File: config.mk
export PLATFORM = asap7
export DESIGN_NAME = ad7980_array
export DESIGN_NICKNAME = d
export VERILOG_FILES = /design/src/rtl/ad7980_pkg.sv /design/src/rtl/ad7980_rx_lane.sv /design/src/rtl/ad7980_array.sv
export SDC_FILE = /design/constraint.sdc
export NUM_CORES = 1
export LEC_CHECK = 0
export BUFFER_PORTS_ARGS = -buffer_cell BUFx4_ASAP7_75t_R
export CORE_MARGIN = 1.2
export CORE_UTILIZATION = 55
export CORNER = BC
export CTS_CLUSTER_SIZE = 40
export DETAILED_ROUTE_END_ITERATION = 16
export PLACE_DENSITY = 0.77
export SLEW_MARGIN = 10
export SYNTH_ARGS = -nofsm -noshare
export SYNTH_HDL_FRONTEND = slang
export SYNTH_HIERARCHICAL = 1
export SYNTH_MINIMUM_KEEP_SIZE = 0
export SYNTH_SLANG_ARGS = --single-unit
File: constraint.sdc
# times in ps, capacitances in fF
create_clock -name aclk -period 263 [get_ports aclk]
set_input_delay 13.15 -clock aclk [delete_from_list [all_inputs] [get_ports aclk]]
set_output_delay 13.15 -clock aclk [all_outputs]
set_load 0.5 [all_outputs]
File: src/rtl/ad7980_pkg.sv
// Shared constants, FSM state type and parameter check for ad7980_array.
// No ports; imported by the lane and top modules.
package ad7980_pkg;

  localparam int ADC_BITS = 16;

  typedef enum logic [1:0] {
    IDLE,
    CONVERT,
    ACQUIRE,
    WAIT
  } state_t;

  function automatic bit period_ok(
    input int per,
    input int cnv,
    input int div
  );
    return (div >= 1) &&
           (per >= cnv + 2 * ADC_BITS * div + 2);
  endfunction

endpackage

File: src/rtl/ad7980_rx_lane.sv
// One SDO lane: 16-bit MSB-first shift register with clear and MSB invert.
// Ports: i_clk, i_rst_n, i_clr, i_shift, i_sdo in; o_data[15:0] out.
module ad7980_rx_lane
  import ad7980_pkg::*;
#(
  parameter bit INV_MSB = 1'b0
) (
  input  logic                i_clk,
  input  logic                i_rst_n,
  input  logic                i_clr,
  input  logic                i_shift,
  input  logic                i_sdo,
  output logic [ADC_BITS-1:0] o_data
);

  logic [ADC_BITS-1:0] r_sh;

  always_ff @(posedge i_clk or negedge i_rst_n) begin
    if (!i_rst_n) begin
      r_sh <= '0;
    end else if (i_clr) begin
      r_sh <= '0;
    end else if (i_shift) begin
      r_sh <= {r_sh[ADC_BITS-2:0], i_sdo};
    end
  end

  assign o_data = {r_sh[ADC_BITS-1] ^ INV_MSB,
                   r_sh[ADC_BITS-2:0]};

endmodule

File: src/rtl/ad7980_array.sv
// NUM_CH AD7980 capture engine: shared CNV/SCLK, parallel SDO, AXIS out.
// Ports: aclk, aresetn, cfg_enable, sdo, m_axis_tready in; cnv, sclk, m_axis_tdata, m_axis_tvalid, overrun_count out. Macro AD7980_ARRAY_TWOS_COMP_EN selects two's complement lanes.
module ad7980_array
  import ad7980_pkg::*;
#(
  parameter int NUM_CH        = 4,
  parameter int CLK_DIV       = 2,
  parameter int CNV_CYCLES    = 71,
  parameter int SAMPLE_PERIOD = 1000
) (
  input  logic                         aclk,
  input  logic                         aresetn,
  input  logic                         cfg_enable,
  input  logic [NUM_CH-1:0]            sdo,
  output logic                         cnv,
  output logic                         sclk,
  output logic [ADC_BITS*NUM_CH-1:0]   m_axis_tdata,
  output logic                         m_axis_tvalid,
  input  logic                         m_axis_tready,
  output logic [15:0]                  overrun_count
);

  if (!period_ok(SAMPLE_PERIOD, CNV_CYCLES, CLK_DIV))
  begin : g_bad_cfg
    $error("ad7980_array: SAMPLE_PERIOD too short");
  end

`ifdef AD7980_ARRAY_TWOS_COMP_EN
  localparam bit LP_INV = 1'b1;
`else
  localparam bit LP_INV = 1'b0;
`endif

  localparam int PW = $clog2(SAMPLE_PERIOD);
  localparam int DW = (CLK_DIV > 1) ? $clog2(CLK_DIV) : 1;
  localparam logic [PW-1:0] LP_PER_LAST =
    PW'(SAMPLE_PERIOD - 1);
  localparam logic [PW-1:0] LP_CNV_LAST =
    PW'(CNV_CYCLES - 1);
  localparam logic [DW-1:0] LP_DIV_LAST =
    DW'(CLK_DIV - 1);
  localparam logic [4:0] LP_HALF_LAST = 5'd31;

  state_t                       r_state;
  state_t                       w_state_nxt;
  logic [PW-1:0]                r_per;
  logic [DW-1:0]                r_div;
  logic [4:0]                   r_half;
  logic                         r_sclk;
  logic                         r_cnv;
  logic                         r_tvalid;
  logic [ADC_BITS*NUM_CH-1:0]   r_tdata;
  logic [15:0]                  r_ovr;
  logic [ADC_BITS*NUM_CH-1:0]   w_frame;
  logic                         w_div_end;
  logic                         w_acq_done;
  logic                         w_shift;
  logic                         w_cnv_end;
  logic                         w_per_end;

  assign w_div_end  = (r_div == LP_DIV_LAST);
  assign w_per_end  = (r_per == LP_PER_LAST);
  assign w_cnv_end  = (r_state == CONVERT) &&
                      (r_per == LP_CNV_LAST);
  // r_half[0] is the sclk level; a low half ending means a rising edge.
  assign w_shift    = (r_state == ACQUIRE) &&
                      w_div_end && !r_half[0];
  assign w_acq_done = (r_state == ACQUIRE) &&
                      w_div_end &&
                      (r_half == LP_HALF_LAST);

  always_ff @(posedge aclk or negedge aresetn) begin
    if (!aresetn) begin
      r_state <= IDLE;
    end else begin
      r_state <= w_state_nxt;
    end
  end

  always_comb begin
    w_state_nxt = r_state;
    unique case (r_state)
      IDLE: begin
        if (cfg_enable) w_state_nxt = CONVERT;
      end
      CONVERT: begin
        if (w_cnv_end) w_state_nxt = ACQUIRE;
      end
      ACQUIRE: begin
        if (w_acq_done)
          w_state_nxt = cfg_enable ? WAIT : IDLE;
      end
      WAIT: begin
        if (w_per_end)
          w_state_nxt = cfg_enable ? CONVERT : IDLE;
      end
      default: w_state_nxt = IDLE;
    endcase
  end

  always_ff @(posedge aclk or negedge aresetn) begin
    if (!aresetn) begin
      r_per <= '0;
      r_cnv <= 1'b0;
    end else begin
      r_cnv <= (w_state_nxt == CONVERT);
      if (w_state_nxt == IDLE) begin
        r_per <= '0;
      end else if (w_state_nxt == CONVERT &&
                   r_state != CONVERT) begin
        r_per <= '0;
      end else begin
        r_per <= r_per + 1'b1;
      end
    end
  end

  always_ff @(posedge aclk or negedge aresetn) begin
    if (!aresetn) begin
      r_div  <= '0;
      r_half <= '0;
      r_sclk <= 1'b0;
    end else if (r_state == ACQUIRE) begin
      if (w_div_end) begin
        r_div  <= '0;
        r_half <= r_half + 1'b1;
        r_sclk <= ~r_sclk;
      end else begin
        r_div <= r_div + 1'b1;
      end
    end else begin
      r_div  <= '0;
      r_half <= '0;
      r_sclk <= 1'b0;
    end
  end

  for (genvar k = 0; k < NUM_CH; k++) begin : g_lane
    ad7980_rx_lane #(
      .INV_MSB (LP_INV)
    ) u_lane (
      .i_clk   (aclk),
      .i_rst_n (aresetn),
      .i_clr   (w_cnv_end),
      .i_shift (w_shift),
      .i_sdo   (sdo[k]),
      .o_data  (w_frame[k*ADC_BITS +: ADC_BITS])
    );
  end

  // A frame landing on a held, unaccepted beat is dropped and counted.
  always_ff @(posedge aclk or negedge aresetn) begin
    if (!aresetn) begin
      r_tvalid <= 1'b0;
      r_tdata  <= '0;
      r_ovr    <= '0;
    end else if (w_acq_done) begin
      if (!r_tvalid || m_axis_tready) begin
        r_tdata  <= w_frame;
        r_tvalid <= 1'b1;
      end else if (r_ovr != 16'hFFFF) begin
        r_ovr <= r_ovr + 1'b1;
      end
    end else if (r_tvalid && m_axis_tready) begin
      r_tvalid <= 1'b0;
    end
  end

  assign cnv           = r_cnv;
  assign sclk          = r_sclk;
  assign m_axis_tvalid = r_tvalid;
  assign m_axis_tdata  = r_tdata;
  assign overrun_count = r_ovr;

endmodule

After elaboration in Yosys (flattened, before gate mapping)
Index checks and enable logic that the tools add are counted.
{"block": "classes", "n_eq_ne": 11, "mux": 26, "addsub": 4, "n_bitwise": 2, "n_reduce_logical": 16}
{"operator": "16-bit 2-to-1 mux", "count": 8}
{"operator": "10-bit 2-to-1 mux", "count": 2}
{"operator": "16-bit by 1-bit adder with 16-bit output, second input constant", "count": 1}
{"operator": "16-bit inequality test, second input constant", "count": 1}
{"operator": "10-bit by 1-bit adder with 10-bit output, second input constant", "count": 1}
{"operator": "10-bit equality test, second input constant", "count": 1}
{"operator": "10-bit by 7-bit equality test with 1-bit output, second input constant", "count": 1}
{"operator": "2-bit 2-to-1 mux", "count": 5}
{"operator": "5-bit 2-to-1 mux", "count": 2}
{"operator": "1-bit 2-to-1 mux", "count": 8}
{"operator": "2-bit one-hot mux with 4 select lines", "count": 1}
{"operator": "1-bit logical AND", "count": 6}
{"operator": "5-bit by 1-bit adder with 5-bit output, second input constant", "count": 1}
{"operator": "5-bit equality test, second input constant", "count": 1}
{"operator": "2-bit by 1-bit equality test with 1-bit output, second input constant", "count": 2}
{"operator": "2-bit equality test, second input constant", "count": 2}
{"operator": "2-bit zero test", "count": 2}
{"operator": "2-bit by 1-bit inequality test with 1-bit output, second input constant", "count": 2}
{"operator": "2-bit AND reduction", "count": 2}
{"operator": "2-bit nonzero test", "count": 2}
{"operator": "3-bit AND reduction", "count": 1}
{"operator": "1-bit zero test", "count": 2}
{"operator": "2-bit inequality test, second input constant", "count": 1}
{"operator": "1-bit inverter", "count": 2}
{"operator": "other kinds (2)", "count": 2}
{"block": "word_totals", "inputBits": 8, "regBits": 165, "output_inout_bits": 83, "word_cells": 72}

Longest topological paths before layout
Gate-level depths: netlist of the first run.
{"block": "logic_depth", "word_depth": 9, "mapped_depth": 8, "ltp_nobuf": 6}

By module
The synthesis of the first run kept the hierarchy.
{"mod": "ad7980_array", "seq_area_each_um2": 38.287, "n_inst": 1, "area_per_inst_um2": 69.824, "cells_per_inst": 456}
{"mod": "ad7980_rx_lane", "seq_area_each_um2": 6.065, "n_inst": 4, "area_per_inst_um2": 10.658, "cells_per_inst": 71}

Worst setup path after synthesis of the first run
OpenSTA, ideal clock, no wires.
{"block": "synth_timing", "kind": "reg2reg", "start": "register r_state[1]", "end": "register g_lane[0].u_lane.r_sh[10]", "stages_incl_launch_ff": 7, "setup_slack_ps": 27.7, "path_buffers": 2, "setup_ps": 14.8, "arrival_time_ps": 220.5, "synth_period_minus_slack_ps": 235.3, "cell_sequence": "DFFASRHQNx1 BUFx2 INVx1 AND2x2 AND3x1 BUFx2 OA211x2"}
{"block": "synth_via", "elab_chain_cells": 4, "elab_cells_between_ends": 7, "classes_between": "eq/ne (2); mux (1); reduce/logical (4)"}
{"item": "start, declared", "line_no": "ad7980_array.sv:44", "rtl": "state_t r_state;"}
{"item": "start signal, assigned", "line_no": "ad7980_array.sv:76", "rtl": "r_state <= w_state_nxt;"}
{"item": "2-bit equality test", "line_no": "ad7980_array.sv:66", "rtl": "assign w_shift = (r_state == ACQUIRE) &&"}
{"item": "1-bit logical AND", "line_no": "ad7980_array.sv:66"}
{"item": "1-bit logical AND", "line_no": "ad7980_array.sv:67", "rtl": "w_div_end && !r_half[0];"}
{"item": "via w_shift", "line_no": "ad7980_array.sv:57", "rtl": "logic w_shift;"}
{"item": "2-bit nonzero test (no line)"}
{"item": "end signal, assigned", "line_no": "ad7980_rx_lane.sv:24", "rtl": "r_sh <= {r_sh[ADC_BITS-2:0], i_sdo};"}
{"item": "end, declared", "line_no": "ad7980_rx_lane.sv:16", "rtl": "logic [ADC_BITS-1:0] r_sh;"}
The timed path passes the listed nets, and every way through them passes these cells.
A chain may end at the register's enable or synchronous reset.

Final worst setup path of the first run
{"block": "layout_timing", "start": "register r_half[0]", "end": "register r_tdata[44] (netlist: m_axis_tdata[44])"}
{"block": "layout_via", "elab_chain_cells": 3}
{"item": "start, declared", "line_no": "ad7980_array.sv:48", "rtl": "logic [4:0] r_half;"}
{"item": "start signal, assigned", "line_no": "ad7980_array.sv:126", "rtl": "r_half <= r_half + 1'b1;"}
{"item": "5-bit equality test", "line_no": "ad7980_array.sv:70", "rtl": "(r_half == LP_HALF_LAST);"}
{"item": "1-bit logical AND", "line_no": "ad7980_array.sv:69", "rtl": "w_div_end &&"}
{"item": "2-bit AND reduction (no line)"}
{"item": "end signal, assigned", "line_no": "ad7980_array.sv:159", "rtl": "r_tdata <= w_frame;"}
{"item": "end, declared", "line_no": "ad7980_array.sv:52", "rtl": "logic [ADC_BITS*NUM_CH-1:0] r_tdata;"}
Every way passes these cells.

==> metrics.csv, run 1 <==
metric,value,unit
vias in the first global route,6356,
drt wl/cell,1.60,um
"Slew Viols, Final",0,
total power draw,1760,uW
first-pass GRT wire length,3020,um
Initial Utilization,0.562,
"CTS clk-pin slew, worst paths",13,ps
Seq pwr share,0.415,
Multi-input gate area,38.0,sq um
crit path DAT,286,ps
maximum vdd drop,4.40,mV
die area,279,sq um
synth cell count leaders,"DFFASRHQNx1 (165), INVx1 (155), NAND2x1 (135)",
Syn-to-layout area delta,20.4,%
Pre-antenna DRT Iters,4,
Top-Level Pins,91,
Top Family by Delay on Critical Path,simple AND/OR/NAND/NOR gates,
sequential area share after synthesis,0.556,
worst path bufs/invs,1,
CP max-delay cell,DFFASRHQNx1,
asr flop ratio synth,1.00,
Area contributors post-synth,"DFFASRHQNx1 (56%), NAND2x1 (11%), OA21x2 (6.4%)",
max incr delay on CP,56,ps
RSZ-0062 raised after global routing,false,
max cap viols,0,
"Min Clock Period, post-route",237,ps
total track usage,0.0813,
largest area contributor in the netlist,DFFASRHQNx1,
post-DP HPWL,1250,um
Final Hold Slack,6.72,ps
DRT iter0 DRCs,159,
share of power burned in combinational logic,0.114,
via/cell ratio,6.21,
fmax,4.22,GHz
GPL Wtd Cong,0.545,
Seq. cell area,62.5,sq um
Netlist Area Pre-Place,112,sq um
Final setup violation count,0,
Rows,52,
synthesized flop and latch total,165,
final hold vios,0,
CTS Buffer Depth,2,
Residual DRC,0,
crit end category,register,
Sw Ratio,0.275,
"count leader, synth",DFFASRHQNx1,
cell-internal power,1280,uW
PostCTS Resize Cnt,0,
status,completed,
Num Clock Sinks,165,
diodes inserted,0,
WP data required,312,ps
Mean Syn Cell Area,0.152,sq um
Final Cycle Share,0.900,
IO Port Bufs,90,
via count,6998,
clk_skew,6.22,ps
later-pin clock latency in the skew report,64,ps
Worst setup SP type,register,
Core Region,200,sq um
pin count of the biggest net entering global routing,57,
clock share of power,0.471,
NumNets Final,1018,
die height,16.7,um
Hold Crit Class,in2reg,
P_sw,485,uW
total negative slack,0,ps
GRT overflow,0,
Cell variety after synth,30,
most frequent CP cell,OR2x6,
share of cells above drive strength 1,0.324,
Syn Inst Count,740,
PwrDens,13000,nW/um^2
worst-path fanout max,26,
Fillers,1057,
Slew HR,0.505,
final WL,1810,um
Root Buffer,BUFx4,
Syn. warnings,36,
Worst-Margin Slew,159,ps
prevailing post-synth register cell,DFFASRHQNx1,
H-tree depth,4,
DRT antenna net count,0,
Crit Path Class,reg2reg,
top-area cell type share of the netlist area,0.556,
total CTS buffers,17,
die width,16.7,um
CP Cell Sequence,OR2x6 > OR4x2 > OR2x6 > BUFx6f > NAND2x1 > OA21x2,
Leak,0.0700,uW
CTS tree,built,
-- through the flow --
stage	cell area [sq um]	instances	setup WS, ps	utilization
2_1_floorplan	119	900	27.7	-
3_3_place_gp	129	1078	35.4	0.645
3_5_place_dp	129	1078	32.9	0.645
4_1_cts	135	1125	31.1	0.676
5_1_grt	135	1126	23.0	0.677
6_report	135	1126	26.3	0.677
-- power by group through the flow --
stage	clock, uW	sequential (uW)	combinational (uW)
2_1_floorplan	0	738	122
3_3_place_gp	0	744	194
3_5_place_dp	0	744	196
4_1_cts	836	731	201
5_1_grt	865	733	214
6_report	830	731	201
-- flip-flops by register name (all words and copies together), names as in the netlist --
| name | count |
|---|---|
| sclk | 1 |
| overrun_count | 16 |
| r_per | 10 |
| cnv | 1 |
| m_axis_tvalid | 1 |
| r_state | 2 |
| m_axis_tdata | 64 |
| g_lane.u_lane/o_data | 64 |
| r_div | 1 |
| r_half | 5 |
-- final cells by class --
type                    instances  share of cell area
clock buffers                  25              0.0334
clock inverters                 6             0.00366
inverters                     159              0.0522
multi-input cells             376               0.280
flip-flops and latches        165               0.462
well taps                     104              0.0224
tie cells                     165              0.0533
repair buffers                126              0.0931
-- final timing paths --
| kind | start | end | slack (ps) | cells after the start |
|---|---|---|---|---|
| max in group asynchronous | aresetn | g_lane[0].u_lane/o_data[10] | 189 | 5 |
| min in group asynchronous | aresetn | m_axis_tdata[44] | 7 | 5 |
| setup / recovery | r_half[0] | m_axis_tdata[44] | 26 | 6 |
| hold / removal | sdo[2] | g_lane[2].u_lane/o_data[0] | 7 | 5 |
| setup reg to reg | r_half[0] | m_axis_tdata[44] | 26 | 6 |
| hold reg to reg | overrun_count[14] | overrun_count[14] | 44 | 1 |
-- worst register-to-register path: stages, from the launching register on --
cell and delay (ps):
DFFASRHQNx1 56, OR2x6 29, OR4x2 37, OR2x6 34
BUFx6f 33, NAND2x1 18, OA21x2 17
-- placed cells by master (no fill, tap or decap), types with 2 or more instances in the layout --
master and instances:
DFFASRHQNx1 165, TIEHIx1 165, INVx1 155, NAND2x1 135
BUFx4 91, OA21x2 70, OA211x2 60, OR3x1 20
BUFx2 20, BUFx10 16, AND3x1 14, AND2x2 12
OR4x1 10, XNOR2x2 10, BUFx3 10, BUFx6f 9
NOR2x1 8, OR2x2 8, INVx3 7, OR5x1 6
XOR2x2 6, OAI21x1 4, BUFx8 4, AND4x1 2
NOR3x1 2, OR2x6 2, AOI21x1 2, INVx4 2
-- cell families after synthesis --
kind of cell / count (synthesis) / share of synthesized area
compound gates: 138 / 0.134
flops: 165 / 0.556
other cells: 5 / 0.00194
simple gates: 221 / 0.178
buf+inv: 194 / 0.105
xor+xnor: 17 / 0.0244
-- layer usage --
metal,vias to the layer above,wire length [um],track usage
M5,0,42,0.0196
M2,3894,738,0.200
M3,363,876,0.155
M1,2684,-,-
M4,57,150,0.0270
M7,-,0,0
M6,0,0,0
-- what timing repair did --
action	4_1_cts	5_1_grt
endpoints found under the hold margin	52	6
setup buffers	0	0
hold buffers	16	1
No activity file was read; power rests on OpenSTA's default activity.
==> run 2: changes to the inputs <==
--- a/config.mk
+++ b/config.mk
@@ -9,9 +9,8 @@
 export CORE_MARGIN = 1.2
 export CORE_UTILIZATION = 55
 export CORNER = BC
-export CTS_CLUSTER_SIZE = 40
 export DETAILED_ROUTE_END_ITERATION = 16
-export PLACE_DENSITY = 0.77
+export PLACE_DENSITY_LB_ADDON = 0.05
 export SLEW_MARGIN = 10
 export SYNTH_ARGS = -nofsm -noshare
 export SYNTH_HDL_FRONTEND = slang
==> constraint.sdc (replaced) <==
# times in ps, capacitances in fF
create_clock -name aclk -period 225 [get_ports aclk]
set_input_delay 11.25 -clock aclk [delete_from_list [all_inputs] [get_ports aclk]]
set_output_delay 11.25 -clock aclk [all_outputs]
set_load 0.5 [all_outputs]
==> metrics.csv, run 2 (synthesis gave the netlist of run 1 again) <==
metric,value,unit,change
routed wl M3,981,um,was 876 um
DRT antenna net count,0,,unchanged
Syn-to-layout area delta,22.5,%,was 20.4%
Residual DRC,0,,unchanged
H-tree depth,4,,unchanged
WP data required,272,ps,was 312 ps
clock share of power,0.465,,was 0.471
NumNets Final,1038,,was 1018
via count,7210,,was 6998
GRT overflow,0,,unchanged
"Cell Area, Placed",131,sq um,was 129 sq um
P_sw,593,uW,was 485 uW
crit end category,register,,unchanged
M4 routed WL,163,um,was 150 um
Multi-input gate area,38.1,sq um,was 38.0 sq um
CP Capture Point,m_axis_tdata[49],,was m_axis_tdata[44]
final hold vios,0,,unchanged
final WL,1940,um,was 1810 um
Slew HR,0.358,,was 0.505
worst setup path startpoint,r_half[2],,was r_half[0]
worst reg2reg path endpoint,m_axis_tdata[49],,was m_axis_tdata[44]
die width,16.7,um,unchanged
Num Clock Sinks,165,,unchanged
die area,279,sq um,unchanged
most frequent cells in the layout,"DFFASRHQNx1 (165), TIEHIx1 (165), INVx1 (155)",,unchanged
Sw Ratio,0.288,,was 0.275
DRT iter0 DRCs,207,,was 159
fmax,4.49,GHz,was 4.22 GHz
"Min Clock Period, post-route",223,ps,was 237 ps
worst setup margin,2.31,ps,was 26.3 ps
clk_skew,3.99,ps,was 6.22 ps
Top-Level Pins,91,,unchanged
die height,16.7,um,unchanged
Worst setup SP type,register,,unchanged
fin area,138,sq um,was 135 sq um
Seq. cell area,62.5,sq um,unchanged
total power draw,2060,uW,was 1760 uW
pin count of the biggest net entering global routing,54,,was 57
worst-path fanout max,17,,was 26
Rows,52,,unchanged
wl on M2,744,um,was 738 um
share of power burned in combinational logic,0.122,,was 0.114
crit path DAT,269,ps,was 286 ps
status,completed,,unchanged
max cap viols,0,,unchanged
PwrDens,14900,nW/um^2,was 13000 nW/um^2
Hold Crit Class,in2async,,was in2reg
Leak,0.0740,uW,was 0.0700 uW
cell-internal power,1460,uW,was 1280 uW
Worst-Margin Slew,205,ps,was 159 ps
post-DP HPWL,1340,um,was 1250 um
later-pin clock latency in the skew report,62,ps,was 64 ps
diodes inserted,0,,unchanged
Core Region,200,sq um,unchanged
Seq pwr share,0.413,,was 0.415
Final Util,0.688,,was 0.677
CTS Buffer Depth,2,,unchanged
maximum vdd drop,5.67,mV,was 4.40 mV
share of cells above drive strength 1,0.338,,was 0.324
Pre-antenna DRT Iters,4,,unchanged
Final setup violation count,0,,unchanged
total track usage,0.0846,,was 0.0813
first-pass GRT wire length,3170,um,was 3020 um
via/cell ratio,6.29,,was 6.21
Root Buffer,BUFx4,,unchanged
Final Cycle Share,0.990,,was 0.900
reg2reg start,r_half[2],,was r_half[0]
Fillers,1051,,was 1057
IO Port Bufs,90,,unchanged
vias in the first global route,6661,,was 6356
"Slew Viols, Final",0,,unchanged
total CTS buffers,17,,unchanged
GPL Wtd Cong,0.549,,was 0.545
"CTS clk-pin slew, worst paths",13,ps,about the same
drt wl/cell,1.69,um,was 1.60 um
Crit Path Class,reg2reg,,unchanged
pre-CTS setup slack,3.67,ps,was 32.9 ps
CTS tree,built,,unchanged
Initial Utilization,0.562,,unchanged
r2r setup slk,2,ps,was 26 ps
R2R cell count,6,,unchanged
[run 2: cell types whose count changed in the layout (fill, tap and decap cells not counted), sizes merged]
cell	previous run	this run
BUF	151	167
INV	165	169
OR2	10	11
[run 2: through the flow]
stage	hold WS [ps]	instances	TNS, ps
floorplan	-5.65	900	0
global placement	36.7	1092	0
detailed placement	37.5	1092	0
CTS	1.58	1141	0
global route	0.650	1147	-3.54
finish	1.43	1147	0
[run 2: worst max-delay path: stages, from the launching register on]
cell and delay, ps:
DFFASRHQNx1 43, OR4x1 34, OR4x2 42, OR2x6 30, BUFx6f 23, NAND2x1 11
OA21x2 17
[run 2: area by class of cell]
type	instances	area share
tie	165	0.0524
inverter	159	0.0513
clock inverter	10	0.00624
tap	104	0.0220
multi-input combinational	377	0.276
timing repair buffer	145	0.108
clock buffer	22	0.0297
sequential	165	0.454
[run 2: per-layer routing]
metal	global-route usage	part of all wire	vias up
M1	-	-	2726
M2	0.203	0.38	3956
M6	0	0	0
M3	0.172	0.51	457
M4	0.0198	0.084	71
M5	0.0208	0.024	0
M7	0	0	-
[run 2: power groups by stage]
| stage | combinational (uW) | sequential, uW | clock, uW |
|---|---|---|---|
| 2_1_floorplan | 143 | 863 | 0 |
| 3_3_place_gp | 241 | 864 | 0 |
| 3_5_place_dp | 245 | 865 | 0 |
| 4_1_cts | 251 | 850 | 968 |
| 5_1_grt | 265 | 853 | 999 |
| 6_report | 250 | 850 | 957 |
[run 2: how the worst min path moves through the flow]
| stage | startpoint | endpoint | slack (ps) | depth (start not counted) |
|---|---|---|---|---|
| finish | aresetn | m_axis_tdata[55] | 1 | 5 |
| global route | aresetn | m_axis_tdata[55] | 0.6 | 5 |
| CTS | aresetn | m_axis_tdata[54] | 2 | 5 |
| detailed placement | aresetn | m_axis_tdata[60] | 37 | 1 |
| global placement | aresetn | m_axis_tdata[60] | 37 | 1 |
| floorplan | aresetn | cnv | -6 | 0 |
[run 2: timing repair]
item                                   4_1_cts  5_1_grt
setup endpoints to repair                    0       99
resized for setup                            0        4
hold buffers                                17        0
setup buffers                                0        5
endpoints found under the hold margin       60        0
